File: src/rtl/ov7670_frame_writer.sv
// OV7670 capture front end: turns the camera's VSYNC/HREF/byte stream into
// one memory write per RGB565 pixel at linear address y*H_RES + x.
// Addresses come from a running row base plus x, so no multiplier is needed.
module ov7670_frame_writer #(
   parameter int H_RES  = 320,
   parameter int V_RES  = 240,
   parameter int ADDR_W = 17
) (
   input  logic              clk,
   input  logic              reset_n,
   input  logic              vsync,
   input  logic              href,
   input  logic [7:0]        data,
   output logic              we,
   output logic [ADDR_W-1:0] wAddr,
   output logic [15:0]       wData,
   output logic              frame_done
);

   typedef enum logic [1:0] {
      SYNC   = 2'd0,
      BLANK  = 2'd1,
      ACTIVE = 2'd2
   } state_e;

   localparam logic [9:0]        X_MAX    = 10'd1023;
   localparam logic [7:0]        Y_MAX    = 8'd255;
   localparam logic [9:0]        X_LIM    = 10'(H_RES);
   localparam logic [7:0]        Y_LIM    = 8'(V_RES);
   localparam logic [ADDR_W-1:0] ROW_STEP = ADDR_W'(H_RES);

   state_e              state_q, state_d;
   logic [9:0]          x_q, x_d;
   logic [7:0]          y_q, y_d;
   logic [ADDR_W-1:0]   row_base_q, row_base_d;
   logic                phase_q, phase_d;
   logic [7:0]          hi_byte_q, hi_byte_d;
   logic                href_q, href_d;
   logic                we_q, we_d;
   logic [ADDR_W-1:0]   waddr_q, waddr_d;
   logic [15:0]         wdata_q, wdata_d;
   logic                frame_done_q, frame_done_d;

   // State register; SYNC after reset so a partial frame is never captured.
   always_ff @(posedge clk or negedge reset_n) begin
      if (!reset_n) begin
         state_q <= SYNC;
      end else begin
         state_q <= state_d;
      end
   end

   // Next state: wait for a frame boundary, then track blanking vs. active.
   always_comb begin
      state_d = state_q;
      case (state_q)
         SYNC:    if (vsync)  state_d = BLANK;
         BLANK:   if (!vsync) state_d = ACTIVE;
         ACTIVE:  if (vsync)  state_d = BLANK;
         default: state_d = SYNC;
      endcase
   end

   // Datapath: byte pairing, x/y/row-base tracking, clipping and write strobe.
   always_comb begin
      x_d          = x_q;
      y_d          = y_q;
      row_base_d   = row_base_q;
      phase_d      = phase_q;
      hi_byte_d    = hi_byte_q;
      href_d       = href_q;
      we_d         = 1'b0;
      waddr_d      = waddr_q;
      wdata_d      = wdata_q;
      frame_done_d = 1'b0;

      if (state_q == ACTIVE && !vsync) begin
         href_d = href;
         if (href) begin
            if (!phase_q) begin
               hi_byte_d = data;
               phase_d   = 1'b1;
            end else begin
               phase_d = 1'b0;
               if (x_q < X_LIM && y_q < Y_LIM) begin
                  we_d    = 1'b1;
                  waddr_d = row_base_q + ADDR_W'(x_q);
                  wdata_d = {hi_byte_q, data};
               end
               if (x_q != X_MAX) begin
                  x_d = x_q + 10'd1;
               end
            end
         end else if (href_q) begin
            x_d     = '0;
            phase_d = 1'b0;
            if (y_q != Y_MAX) begin
               y_d = y_q + 8'd1;
            end
            if (y_q < Y_LIM) begin
               row_base_d = row_base_q + ROW_STEP;
            end
         end
      end else begin
         x_d        = '0;
         y_d        = '0;
         row_base_d = '0;
         phase_d    = 1'b0;
         href_d     = 1'b0;
         if (state_q == ACTIVE) begin
            frame_done_d = 1'b1;
         end
      end
   end

   // Datapath and output registers.
   always_ff @(posedge clk or negedge reset_n) begin
      if (!reset_n) begin
         x_q          <= '0;
         y_q          <= '0;
         row_base_q   <= '0;
         phase_q      <= 1'b0;
         hi_byte_q    <= '0;
         href_q       <= 1'b0;
         we_q         <= 1'b0;
         waddr_q      <= '0;
         wdata_q      <= '0;
         frame_done_q <= 1'b0;
      end else begin
         x_q          <= x_d;
         y_q          <= y_d;
         row_base_q   <= row_base_d;
         phase_q      <= phase_d;
         hi_byte_q    <= hi_byte_d;
         href_q       <= href_d;
         we_q         <= we_d;
         waddr_q      <= waddr_d;
         wdata_q      <= wdata_d;
         frame_done_q <= frame_done_d;
      end
   end

   assign we         = we_q;
   assign wAddr      = waddr_q;
   assign wData      = wdata_q;
   assign frame_done = frame_done_q;

endmodule
File: config.mk
export PLATFORM = ihp-sg13g2
export DESIGN_NAME = ov7670_frame_writer
export DESIGN_NICKNAME = d
export VERILOG_FILES = /design/src/rtl/ov7670_frame_writer.sv
export SDC_FILE = /design/constraint.sdc
export NUM_CORES = 1
export LEC_CHECK = 0
export ABC_AREA = 1
export ABC_CLOCK_PERIOD_IN_PS = 1300
export BUFFER_PORTS_ARGS = -buffer_cell sg13g2_buf_2
export CORE_MARGIN = 20
export CORE_UTILIZATION = 34
export CTS_CLUSTER_DIAMETER = 40
export DETAILED_ROUTE_END_ITERATION = 8
export PLACE_DENSITY_LB_ADDON = 0.15
export SETUP_SLACK_MARGIN = 0.15
export SLEW_MARGIN = 25
export SYNTH_ARGS = -nofsm -noshare
export SYNTH_HDL_FRONTEND = slang
export SYNTH_SLANG_ARGS = --single-unit
File: constraint.sdc
create_clock -name clk -period 1.3 [get_ports clk]
set_input_delay 0.26 -clock clk [delete_from_list [all_inputs] [get_ports clk]]
set_output_delay 0.26 -clock clk [all_outputs]
set_load 0.02 [all_outputs]
Word-level counts from Yosys, hierarchy flattened:

Cells that the tools add are included.

* flip-flop bits (word level): 82
* bits in latches: 0
* bits in writable memories: 0
* ROM bits: 0
* output and inout bits: 35
* memories: 0

* add/subtract/negate cells: 4
* multipliers: 0
* divide/modulo/power cells: 0
* $lt $le $gt $ge: 2
* equal/unequal tests: 13
* shift-type cells: 0
* muxes and demuxes: 27
* bitwise gates (word level): 1
* reduce and logical (&&, ||, !) cells: 11

Operator list (number)
* 17-bit 2-to-1 mux: 4
* 10-bit 2-to-1 mux: 5
* 8-bit 2-to-1 mux: 4
* 17-bit by 10-bit adder with 17-bit output: 1
* 17-bit by 9-bit adder with 17-bit output, second input constant: 1
* 3-bit AND reduction: 4
* 1-bit 2-to-1 mux: 11
* 10-bit by 1-bit adder with 10-bit output, second input constant: 1
* 10-bit by 9-bit less-than comparator with 1-bit output, second input constant: 1
* 10-bit != test, second input constant: 1
* 8-bit by 1-bit adder with 8-bit output, second input constant: 1
* 8-bit less-than comparator, second input constant: 1
* 8-bit != test, second input constant: 1
* 2-bit by 1-bit != test with 1-bit output, second input constant: 3
* 2-bit != test, second input constant: 3
* 3-bit != test, second input constant: 2
* 2-bit 2-to-1 mux: 2
* 2-bit case mux with 2 select lines: 1
* 4-bit AND reduction: 1
* 3-bit by 2-bit != test with 1-bit output, second input constant: 1
* 2-bit by 1-bit == test with 1-bit output, second input constant: 1
* 2-bit == test, second input constant: 1
* 1-bit logical AND: 2
* 2-bit zero test: 1
* 4 further kinds: 4

Logic depth before layout (Yosys ltp):

Gate-level depths: netlist (run 1).

* depth in word-level cells: 6
* gate-level depth with buffers: 12

Worst setup path before layout (run 1):

Ideal clock, no wire load.

* path type: in2reg
* start: input port vsync
* end: register waddr_q[3], in the netlist wAddr[3]
* arrival time: 0.981 ns
* data required time: 1.178 ns
* slack: 0.197 ns
* cell stages on the path: 8
* path through: nor3_2 inv_2 nor2_2 inv_1 nor2_1 buf_2 buf_2 mux2_1

* word-level cells in the longest chain between the ends: 3

RTL lines
* start: declaration: RTL line 11 `input logic vsync,`
* 1-bit zero test: RTL line 77 `if (state_q == ACTIVE && !vsync) begin`
* 1-bit logical AND: RTL line 77
* 4-bit AND reduction (no line)
* end signal: assignment: RTL line 137 `waddr_q <= waddr_d;`
* end: declaration: RTL line 40 `logic [ADDR_W-1:0] waddr_q, waddr_d;`

No other way between the ends.
A chain may end at the register's enable or synchronous reset.

Worst setup path after layout (run 1):

* start: register state_q[1]
* end: register x_q[1]

* word-level cells in the longest chain between the ends: 4
* elaborated cells on any way between the ends: 7
* those cells by class: 4 x eq/ne; 1 x mux; 2 x reduce/logical

RTL lines
* start: declaration: RTL line 32 `state_e state_q, state_d;`
* start signal: assignment: RTL line 49 `state_q <= state_d;`
* 2-bit == test (*): RTL line 77
* 1-bit logical AND (*): RTL line 77
* 3-bit by 2-bit != test with 1-bit output (no line) / 3-bit != test (equally long branches)
* 3-bit AND reduction (no line)
* end signal: assignment: RTL line 119 `x_q <= '0;`
* end signal: assignment: RTL line 130 `x_q <= x_d;`
* end: declaration: RTL line 33 `logic [9:0] x_q, x_d;`

Every way passes the cells marked *; elsewhere a longest branch is shown, timed or not.

==> results of run 1 <==
==> stage by stage <==
stage	setup TNS (ns)	hold WS, ns	area [µm²]
3_5_place_dp	-0.007876	0.2731	7171
5_1_grt	-0.01355	0.08441	8392
3_3_place_gp	0	0.2734	7171
4_1_cts	0	0.09890	7728
2_1_floorplan	0	0.2595	6399
6_report	0	0.1124	8392
==> worst max-delay path, delay by kind of cell, from the launching register on <==
kind          cells  cell delay (ns)
flops             1             0.20
buf+inv           5             0.30
simple gates      7             0.53
==> logic make-up after synthesis <==
kind of cell	count (synthesis)	synth area share
muxes	12	0.03402
buffers and inverters	62	0.05897
xor gates and xnor gates	4	0.009073
and+or+nand+nor	179	0.2297
DFF	76	0.5818
AOI/OAI and AO/OA	59	0.08646
==> metal layers <==
metal   up-vias  wire length [µm]  global-route usage
Metal5        -                 2                   0
Metal3       33              5760             0.09178
Metal2     1306              5975              0.1155
Metal4        2               238                   0
Metal1     1604                 -                   -
==> registers in the layout, summed over array words and instances (netlist names) <==
signal and count:
href_q 1, frame_done 1, x_q 10, phase_q 1
y_q 8, row_base_q 11, hi_byte_q 8, wData 16
state_q 2, wAddr 17, we 1
==> cell usage in the layout (no fill, tap or decap), drive strengths merged, types with 3 or more instances in the layout <==
cell type,instances
nor2,57
mux2,12
buf,146
nand2b,3
nor3,18
nand2,80
o21ai,16
nand4,5
dfrbpq,76
inv,56
a21oi,40
nand3,10
==> report_power, final <==
| part | switching [W] | internal [W] | total, W |
|---|---|---|---|
| Sequential | 0.0000625 | 0.00335 | 0.00341 |
| Clock | 0.000624 | 0.000935 | 0.00156 |
| Combinational | 0.000181 | 0.000139 | 0.000321 |
| Total | 0.000868 | 0.00442 | 0.00529 |
==> area by class of cell <==
type | instances | area [µm²] | area share
flip-flops and latches | 76 | 3743 | 0.4461
repair buffers | 129 | 1413 | 0.1684
clock buffers | 17 | 391.9 | 0.04670
multi-input cells | 254 | 2500 | 0.2979
inverters | 52 | 321.1 | 0.03827
clock inverters | 4 | 21.77 | 0.002595
==> repair_timing <==
action | in CTS | in global routing
setup endpoints to repair | 28 | 54
gates resized for setup | 19 | 87
pin swaps | 9 | 29
setup buffers | 10 | 28
hold buffers | 0 | 0
==> worst paths after layout <==
path | startpoint | to | slack [ns] | cells after the start
max | state_q[1]$_DFFE_PN0P_ | x_q[1]$_DFFE_PN0P_ | 0.14 | 12
min | data[2] | hi_byte_q[2]$_DFFE_PN0P_ | 0.11 | 3
max reg2reg | state_q[1]$_DFFE_PN0P_ | x_q[1]$_DFFE_PN0P_ | 0.14 | 12
min reg2reg | state_q[0]$_DFFE_PN0P_ | frame_done$_DFF_PN0_ | 0.28 | 1
max in group asynchronous | reset_n | wData[7]$_DFFE_PN0P_ | 0.72 | 3
min in group asynchronous | reset_n | row_base_q[15]$_DFFE_PN0P_ | 0.18 | 1
==> flow_summary.rst, run 1 <==
.. list-table::
   :header-rows: 1

   * - Metric
     - Value
   * - Status
     - finished, violations left
   * - Violations in the final reports
     - max-fanout violations
   * - Max-fanout violation count
     - 1
   * - Top-level I/O count
     - 47
   * - Number of buffer cells added on primary ports
     - 46
   * - Layout Skew
     - 0.002142 ns
   * - Antenna diode count
     - 0
   * - Slowest cell on the critical path
     - sg13g2_dfrbpq_2
   * - Row count
     - 35
   * - Max-slew violation total from the final report
     - 0
   * - Min Clock Period, post-route
     - 1.164 ns
   * - Count of H-tree levels built during CTS
     - 4
   * - DRC violation total after the first TritonRoute iteration
     - 75
   * - FF+latch count, synth
     - 76
   * - Initial Util
     - 0.3536
   * - Synth-to-Final Area Change
     - 31.13%
   * - Max-cap viol count
     - 0
   * - Number of iterations in the first detailed-routing pass
     - 4
   * - Hold Path Class
     - primary input to flop
   * - TritonCTS sink count
     - 76
   * - Post-detail-place hpwl
     - 8.533 mm
   * - Maximum net fanout on the critical path
     - 8
   * - Utilization after layout
     - 0.4637
   * - Routed wirelength normalized by instance count
     - 22.51 µm
   * - Worst slew margin relative to its limit
     - 0.9093
   * - Global placement routability congestion
     - 0.4774
   * - First-pass GRT wire length
     - 18.34 mm
   * - Period Utilization, post-route
     - 0.8953
   * - Die Height
     - 177.2 µm
   * - Detail Route Antenna Nets
     - 0
   * - Via count of the first global-routing pass
     - 3054
   * - Pin count of the biggest net entering global routing
     - 17
   * - CTS tree
     - done
   * - Final Non-Filler Cells
     - 532
   * - Portion of synthesized cell area occupied by the leading cell type
     - 0.5818
   * - Largest incremental delay on the critical path
     - 0.20 ns
   * - Die Outline Area
     - 31400 µm²
   * - Largest cells by area after synthesis
     - sg13g2_dfrbpq_1 58%, sg13g2_nand2_1 7.9%, sg13g2_nor2_1 5.8%
   * - Final WS setup
     - 0.1361 ns
   * - Yosys synthesis warning count
     - 1
   * - Crit path required time
     - 1.51 ns
   * - Maximum ir drop on the vdd rail
     - 7107 µV
   * - Ordered cell list for the critical path
     - inv_4, nor3_2, inv_2, nor2_2, inv_2, buf_8, nor2_1, nand2_1, nand2_2, buf_8, nand2_2, nand2_2
   * - Synthesized instance count
     - 392
   * - Crit path capture type
     - flop
   * - Average instance area after synthesis
     - 16.32 µm²
   * - Flip-flop cell with the highest count after synthesis
     - sg13g2_dfrbpq_1
   * - Fraction of final layout cells sized beyond drive strength 1
     - 0.3496
   * - Overall power
     - 0.005291 W
   * - Most numerous cell types in the synthesized netlist
     - 76 x sg13g2_dfrbpq_1, 70 x sg13g2_nand2_1, 51 x sg13g2_nor2_1
   * - Classification of the worst setup path
     - flop to flop
   * - Residual DRC
     - 0
   * - Latest clock arrival within the worst-skew pair
     - 0.33 ns
   * - Total overflow reported by the global router
     - 0
   * - Most repeated cell in the gate-level netlist after synthesis
     - sg13g2_dfrbpq_1
   * - Fill cell instance count of the final layout
     - 1103
   * - Core Footprint
     - 18100 µm²
   * - Startpoint types
     - flop
   * - Setup-violating endpoint count in the final report
     - 0
   * - Total nets after synthesis
     - 404
   * - Actual slew at the worst max-slew pin
     - 0.2273 ns
   * - Most common cell type on the critical path
     - sg13g2_nand2_2
   * - Number of buffers created by CTS
     - 17
   * - P_leak
     - 656.0 nW
   * - Antenna violations before repair
     - 0
   * - Area of the mapped netlist
     - 6399 µm²
   * - Setup repair after global routing missed its margin
     - yes
   * - Die Span X
     - 177.2 µm
   * - Total number of nets in the final design
     - 542
   * - Cell at the root of the clock tree
     - sg13g2_buf_4
   * - Peak clock frequency supported by timing
     - 0.8592 GHz
   * - Global-route usage over all layers
     - 0.05124
   * - Total power per unit cell area
     - 630.5 nW/µm²
   * - Worst setup slack before clock tree synthesis
     - -0.005369 ns
   * - Total via count in the routed design
     - 2945
   * - Placed Cells
     - 473
   * - Number of hold-slack violations in the final timing report
     - 0
   * - Clock transition time at the flip-flop clock pins of the worst setup and hold paths
     - 0.03 ns
   * - Post-synth top area cell
     - sg13g2_dfrbpq_1
   * - Seq/Total Area, Yosys
     - 0.5818
   * - Vias/cell
     - 5.536
   * - Distinct cells, synth
     - 27
   * - Sum of routed wire length over all layers
     - 11.98 mm
   * - Clk buf depth
     - 2
   * - N_taps
     - 0
   * - Arrival time worst endpoint
     - 1.38 ns
No activity file was read; power rests on OpenSTA's default activity.
==> inputs of run 2 (changes only) <==
- REMOVE_ABC_BUFFERS: default -> 1
==> flow_summary.rst, run 2 (synthesized netlist as in run 1, its figures left out) <==
.. list-table::
   :header-rows: 1

   * - Metric
     - Value
   * - Max-fanout violation count
     - 1
   * - Number of buffers inserted by hold repair at cts
     - 0
   * - Vias/cell
     - 5.305
   * - Pin count of the biggest net entering global routing
     - 17
   * - Initial Util
     - 0.3536
   * - Arrival time worst endpoint
     - 1.44 ns
   * - Residual DRC
     - 0
   * - Maximum net fanout on the critical path
     - 3
   * - Crit path required time
     - 1.52 ns
   * - Maximum ir drop on the vdd rail
     - 7333 µV
   * - Total via count in the routed design
     - 2960
   * - Global-route usage over all layers
     - 0.05184
   * - Worst slew margin relative to its limit
     - 0.9028
   * - Most common cell type on the critical path
     - sg13g2_buf_2
   * - Fraction of final layout cells sized beyond drive strength 1
     - 0.3763
   * - Cell at the root of the clock tree
     - sg13g2_buf_4
   * - Hold Path Class
     - primary input to flop
   * - Classification of the worst setup path
     - flop to flop
   * - Setup tns final
     - 0 ns
   * - Antenna diode count
     - 0
   * - TritonCTS sink count
     - 76
   * - P_leak
     - 635.9 nW
   * - Setup-violating endpoint count in the final report
     - 0
   * - Number of buffer cells added on primary ports
     - 46
   * - Die Outline Area
     - 31400 µm²
   * - Clock share of power
     - 0.294
   * - Routed wirelength normalized by instance count
     - 21.23 µm
   * - Portion of total power attributed to sequential cells
     - 0.642
   * - Min Clock Period, post-route
     - 1.221 ns
   * - Internal Dissipation
     - 0.004431 W
   * - Slowest cell on the critical path
     - sg13g2_dfrbpq_1
   * - Number of hold-slack violations in the final timing report
     - 0
   * - Overall power
     - 0.005300 W
   * - Total power per unit cell area
     - 597.0 nW/µm²
   * - Sequential cell area
     - 3739 µm²
   * - First-pass GRT wire length
     - 18.48 mm
   * - Startpoint types
     - flop
   * - DRC violation total after the first TritonRoute iteration
     - 94
   * - Violations in the final reports
     - max-fanout violations
   * - Synth-to-Final Area Change
     - 38.73%
   * - Number of iterations in the first detailed-routing pass
     - 4
   * - Max-slew violation total from the final report
     - 0
   * - Area of the multi-input gates
     - 2573 µm²
   * - Post-detail-place hpwl
     - 8.489 mm
   * - Status
     - finished, violations left
   * - Total overflow reported by the global router
     - 0
   * - Fill cell instance count of the final layout
     - 1073
   * - Actual slew at the worst max-slew pin
     - 0.2437 ns
   * - Antenna violations before repair
     - 0
   * - Peak clock frequency supported by timing
     - 0.8193 GHz
   * - Ordered cell list for the critical path
     - inv_2, nor3_2, inv_2, nor2_2, buf_1, buf_1, buf_2, buf_2, buf_2, buf_2, buf_2, buf_2, buf_2
   * - Setup repair after global routing missed its margin
     - yes
   * - Die Span X
     - 177.2 µm
   * - Number of buffers created by CTS
     - 17
   * - Latest clock arrival within the worst-skew pair
     - 0.34 ns
   * - Crit path capture type
     - flop
   * - Switching power as a share of total power
     - 0.1639
   * - Clk buf depth
     - 2
   * - Largest register FFs
     - 17
   * - Sum of routed wire length over all layers
     - 11.85 mm
   * - Logic gate share of total power
     - 0.063
   * - Clock transition time at the flip-flop clock pins of the worst setup and hold paths
     - 0.03 ns
   * - Row count
     - 35
   * - Via count of the first global-routing pass
     - 3036
   * - Layout Skew
     - 0.003597 ns
   * - Commonest cells after routing, fill and taps aside
     - 67 x sg13g2_buf_1, 67 x sg13g2_dfrbpq_1, 64 x sg13g2_buf_2, 50 x sg13g2_nand2_1, 45 x sg13g2_inv_1
   * - Largest incremental delay on the critical path
     - 0.19 ns
   * - Die Height
     - 177.2 µm
   * - Period Utilization, post-route
     - 0.9389
   * - Psw
     - 0.0008686 W
   * - Detail Route Antenna Nets
     - 0
   * - Count of H-tree levels built during CTS
     - 4
   * - CTS tree
     - done
   * - Top-level I/O count
     - 47
   * - Total number of nets in the final design
     - 568
   * - Max-cap viol count
     - 0
   * - N_taps
     - 0
   * - Core Footprint
     - 18100 µm²
   * - Global placement routability congestion
     - 0.4703
   * - Utilization after layout
     - 0.4905
==> run 2: cell type report <==
type                       instances  area share
sequential                        76      0.4212
multi-input combinational        254      0.2898
timing repair buffer             155      0.2074
clock buffer                      17     0.04414
inverter                          52     0.03495
clock inverter                     4    0.002452
==> run 2: critical path: cells and delay by family, from the launching register on <==
family	cells	cell delay, ns
buffers and inverters	11	0.72
and+or+nand+nor	2	0.20
DFF	1	0.19
==> run 2: repair_timing <==
| action | in CTS | in global routing |
|---|---|---|
| resized for setup | 16 | 116 |
| setup buffers | 21 | 35 |
| setup endpoints to repair | 34 | 61 |
| pin swaps | 13 | 28 |
==> run 2: power by group through the flow <==
stage | Combinational [W] | Clock [W] | Sequential (W)
6_report | 0.000336 | 0.00156 | 0.00340
5_1_grt | 0.000378 | 0.00169 | 0.00341
4_1_cts | 0.000287 | 0.00161 | 0.00339
3_5_place_dp | 0.000275 | 0 | 0.00342
3_3_place_gp | 0.000272 | 0 | 0.00342
2_1_floorplan | 0.000123 | 0 | 0.00344
==> run 2: layer usage <==
metal | vias to the layer above | wire length, µm | global-route usage
Metal2 | 1263 | 6658 | 0.1322
Metal3 | 36 | 4963 | 0.08031
Metal5 | - | 0 | 0
Metal4 | 0 | 226 | 0.001166
Metal1 | 1661 | - | -
==> run 2: metrics by stage <==
stage / hold slack, ns / instances / worst slack [ns] / cell area (µm²)
floorplan: 0.2595 / 382 / -1.268 / 6310
global placement: 0.2641 / 480 / -0.0002605 / 7243
detailed placement: 0.2699 / 481 / -0.02177 / 7250
CTS: 0.08680 / 523 / 0.1060 / 7898
global route: 0.07420 / 558 / -0.008681 / 8878
finish: 0.09488 / 558 / 0.07948 / 8878
==> run 2: worst paths after layout <==
path | startpoint | to | slack, ns | cells past startpoint
hold reg to reg | state_q[0]$_DFFE_PN0P_ | frame_done$_DFF_PN0_ | 0.28 | 1
setup / recovery | state_q[1]$_DFFE_PN0P_ | href_q$_DFF_PN0_ | 0.08 | 13
max in group asynchronous | reset_n | wData[14]$_DFFE_PN0P_ | 0.62 | 4
min in group asynchronous | reset_n | y_q[3]$_DFFE_PN0P_ | 0.25 | 2
setup reg to reg | state_q[1]$_DFFE_PN0P_ | href_q$_DFF_PN0_ | 0.08 | 13
hold / removal | data[7] | hi_byte_q[7]$_DFFE_PN0P_ | 0.09 | 3
==> inputs of run 3 (changes only) <==
- RECOVER_POWER: default -> 50
==> flow_summary.rst, run 3 (synthesized netlist as in run 1, its figures left out) <==
.. list-table::
   :header-rows: 1

   * - Metric
     - Value
   * - Clock share of power
     - 0.295
   * - Internal Dissipation
     - 0.004427 W
   * - Most frequent standard cell in the layout excluding fill and tap cells
     - sg13g2_buf_1
   * - Min Clock Period, post-route
     - 1.221 ns
   * - Die Outline Area
     - 31400 µm²
   * - Metal4 global-route usage
     - 0.001166
   * - Peak clock frequency supported by timing
     - 0.8193 GHz
   * - Synth-to-Final Area Change
     - 38.28%
   * - CTS tree
     - done
   * - Busiest grt layer
     - Metal2
   * - Logic depth of the worst register-to-register path
     - 13
   * - DRC violation total after the first TritonRoute iteration
     - 99
   * - Row count
     - 35
   * - Metal2 Use GR
     - 0.1322
   * - Metal3 Track Usage GR
     - 0.08031
   * - Top-level I/O count
     - 47
   * - Maximum ir drop on the vdd rail
     - 7332 µV
   * - Max-cap viol count
     - 0
   * - FF-to-FF Start
     - state_q[1]$_DFFE_PN0P_
   * - Number of iterations in the first detailed-routing pass
     - 4
   * - Hold Path Class
     - primary input to flop
   * - Final Non-Filler Cells
     - 558
   * - Reg-to-reg slack, setup
     - 0.08 ns
   * - R2R Path End
     - href_q$_DFF_PN0_
   * - First-pass GRT wire length
     - 18.48 mm
   * - Residual DRC
     - 0
   * - Setup repair after global routing missed its margin
     - yes
   * - Total overflow reported by the global router
     - 0
   * - Via count of the first global-routing pass
     - 3036
   * - Die Span X
     - 177.2 µm
   * - Latest clock arrival within the worst-skew pair
     - 0.34 ns
   * - Classification of the worst setup path
     - flop to flop
   * - Global-route usage over all layers
     - 0.05184
   * - N_taps
     - 0
   * - Setup-violating endpoint count in the final report
     - 0
   * - Hold wc startpoint
     - data[7]
   * - Die Height
     - 177.2 µm
   * - Number of buffers created by CTS
     - 17
   * - Logic gate share of total power
     - 0.063
   * - P_leak
     - 635.5 nW
   * - Post-detail-place hpwl
     - 8.489 mm
   * - Startpoint types
     - flop
   * - Maximum net fanout on the critical path
     - 3
   * - Total number of nets in the final design
     - 568
   * - Layout Skew
     - 0.003597 ns
   * - Core Footprint
     - 18100 µm²
   * - Violations in the final reports
     - max-fanout violations
   * - Fraction of final layout cells sized beyond drive strength 1
     - 0.3477
   * - Number of cells on the worst hold path
     - 3
   * - Detail Route Antenna Nets
     - 0
   * - Total power per unit cell area
     - 598.7 nW/µm²
   * - Switching power as a share of total power
     - 0.1642
   * - Number of buffer cells added on primary ports
     - 46
   * - Max-fanout violation count
     - 1
   * - Routed wirelength normalized by instance count
     - 21.21 µm
   * - Crit path required time
     - 1.52 ns
   * - Arrival time worst endpoint
     - 1.44 ns
   * - Number of hold-slack violations in the final timing report
     - 0
   * - Hold path endpoint
     - hi_byte_q[7]$_DFFE_PN0P_
   * - Commonest cells after routing, fill and taps aside
     - 83 x sg13g2_buf_1, 67 x sg13g2_dfrbpq_1, 50 x sg13g2_nand2_1, 48 x sg13g2_buf_2, 45 x sg13g2_inv_1
   * - Count of H-tree levels built during CTS
     - 4
   * - Cell at the root of the clock tree
     - sg13g2_buf_4
   * - Total via count in the routed design
     - 2955
   * - Actual slew at the worst max-slew pin
     - 0.2440 ns
   * - Antenna violations before repair
     - 0
   * - Max-slew violation total from the final report
     - 0
   * - Status
     - finished, violations left
   * - Crit path capture type
     - flop
   * - Clock transition time at the flip-flop clock pins of the worst setup and hold paths
     - 0.03 ns
   * - Setup tns final
     - 0 ns
   * - Portion of total power attributed to sequential cells
     - 0.642
   * - Number of buffers inserted by hold repair at cts
     - 0
   * - TritonCTS sink count
     - 76
   * - Period Utilization, post-route
     - 0.9389
   * - Worst slew margin relative to its limit
     - 0.9027
   * - Placed Cells
     - 481
   * - Initial Util
     - 0.3536
   * - Vias/cell
     - 5.296
   * - Pin count of the biggest net entering global routing
     - 17
   * - Sum of routed wire length over all layers
     - 11.84 mm
   * - Largest register FFs
     - 17
   * - Psw
     - 0.0008698 W
   * - Global placement routability congestion
     - 0.4703
   * - Clk buf depth
     - 2
   * - Antenna diode count
     - 0
[run 3: repair_timing]
| action | CTS | global route |
|---|---|---|
| setup buffers | 21 | 35 |
| resized for setup | 16 | 116 |
| pin swaps | 13 | 28 |
| setup endpoints to repair | 34 | 61 |
[run 3: layer usage]
| layer | share of wire | wire length, µm |
|---|---|---|
| Metal5 | 0 | 0 |
| Metal4 | 0.019 | 219 |
| Metal3 | 0.42 | 4955 |
| Metal2 | 0.56 | 6661 |
[run 3: through the flow]
| step | hold slack, ns | util | worst slack (ns) | total power (W) | cell area [µm²] |
|---|---|---|---|---|---|
| floorplan | 0.2595 | - | -1.268 | 0.003559 | 6310 |
| global placement | 0.2641 | 0.4002 | -0.0002605 | 0.003694 | 7243 |
| detailed placement | 0.2699 | 0.4006 | -0.02177 | 0.003698 | 7250 |
| CTS | 0.08680 | 0.4364 | 0.1060 | 0.005285 | 7898 |
| global route | 0.07420 | 0.4889 | -0.008681 | 0.005474 | 8849 |
| finish | 0.09509 | 0.4889 | 0.07948 | 0.005297 | 8849 |
[run 3: worst max path at each step]
stage | startpoint | endpoint | slack (ns)
3_3_place_gp | vsync | wAddr[0]$_DFFE_PN0P_ | -0.0003
4_1_cts | x_q[1]$_DFFE_PN0P_ | x_q[5]$_DFFE_PN0P_ | 0.11
5_1_grt | x_q[0]$_DFFE_PN0P_ | x_q[0]$_DFFE_PN0P_ | -0.009
3_5_place_dp | vsync | x_q[6]$_DFFE_PN0P_ | -0.02
2_1_floorplan | vsync | wAddr[12]$_DFFE_PN0P_ | -1.27
6_report | state_q[1]$_DFFE_PN0P_ | href_q$_DFF_PN0_ | 0.08
[run 3: power groups by stage]
stage	registers [W]	clock network (W)	logic, W
after floorplan	0.00344	0	0.000123
after global placement	0.00342	0	0.000272
after detailed placement	0.00342	0	0.000275
after CTS	0.00339	0.00161	0.000287
after global routing	0.00341	0.00169	0.000374
final	0.00340	0.00156	0.000332
[run 3: area by class of cell]
class / count / area, µm²
Timing Repair Buffer: 155 / 1813
Clock inverter: 4 / 21.77
Inverter: 52 / 310.3
Sequential cell: 76 / 3739
Multi-Input combinational cell: 254 / 2573
Clock buffer: 17 / 391.9
Fill cell: 1083 / 9250
[run 3: critical path, stage by stage (launching register included)]
cell and delay (ns):
sg13g2_dfrbpq_1 0.19, sg13g2_inv_2 0.04, sg13g2_nor3_2 0.12, sg13g2_inv_2 0.08
sg13g2_nor2_2 0.08, sg13g2_buf_1 0.08, sg13g2_buf_1 0.06, sg13g2_buf_2 0.07
sg13g2_buf_2 0.07, sg13g2_buf_2 0.07, sg13g2_buf_2 0.07, sg13g2_buf_2 0.06
sg13g2_buf_2 0.06, sg13g2_buf_2 0.06
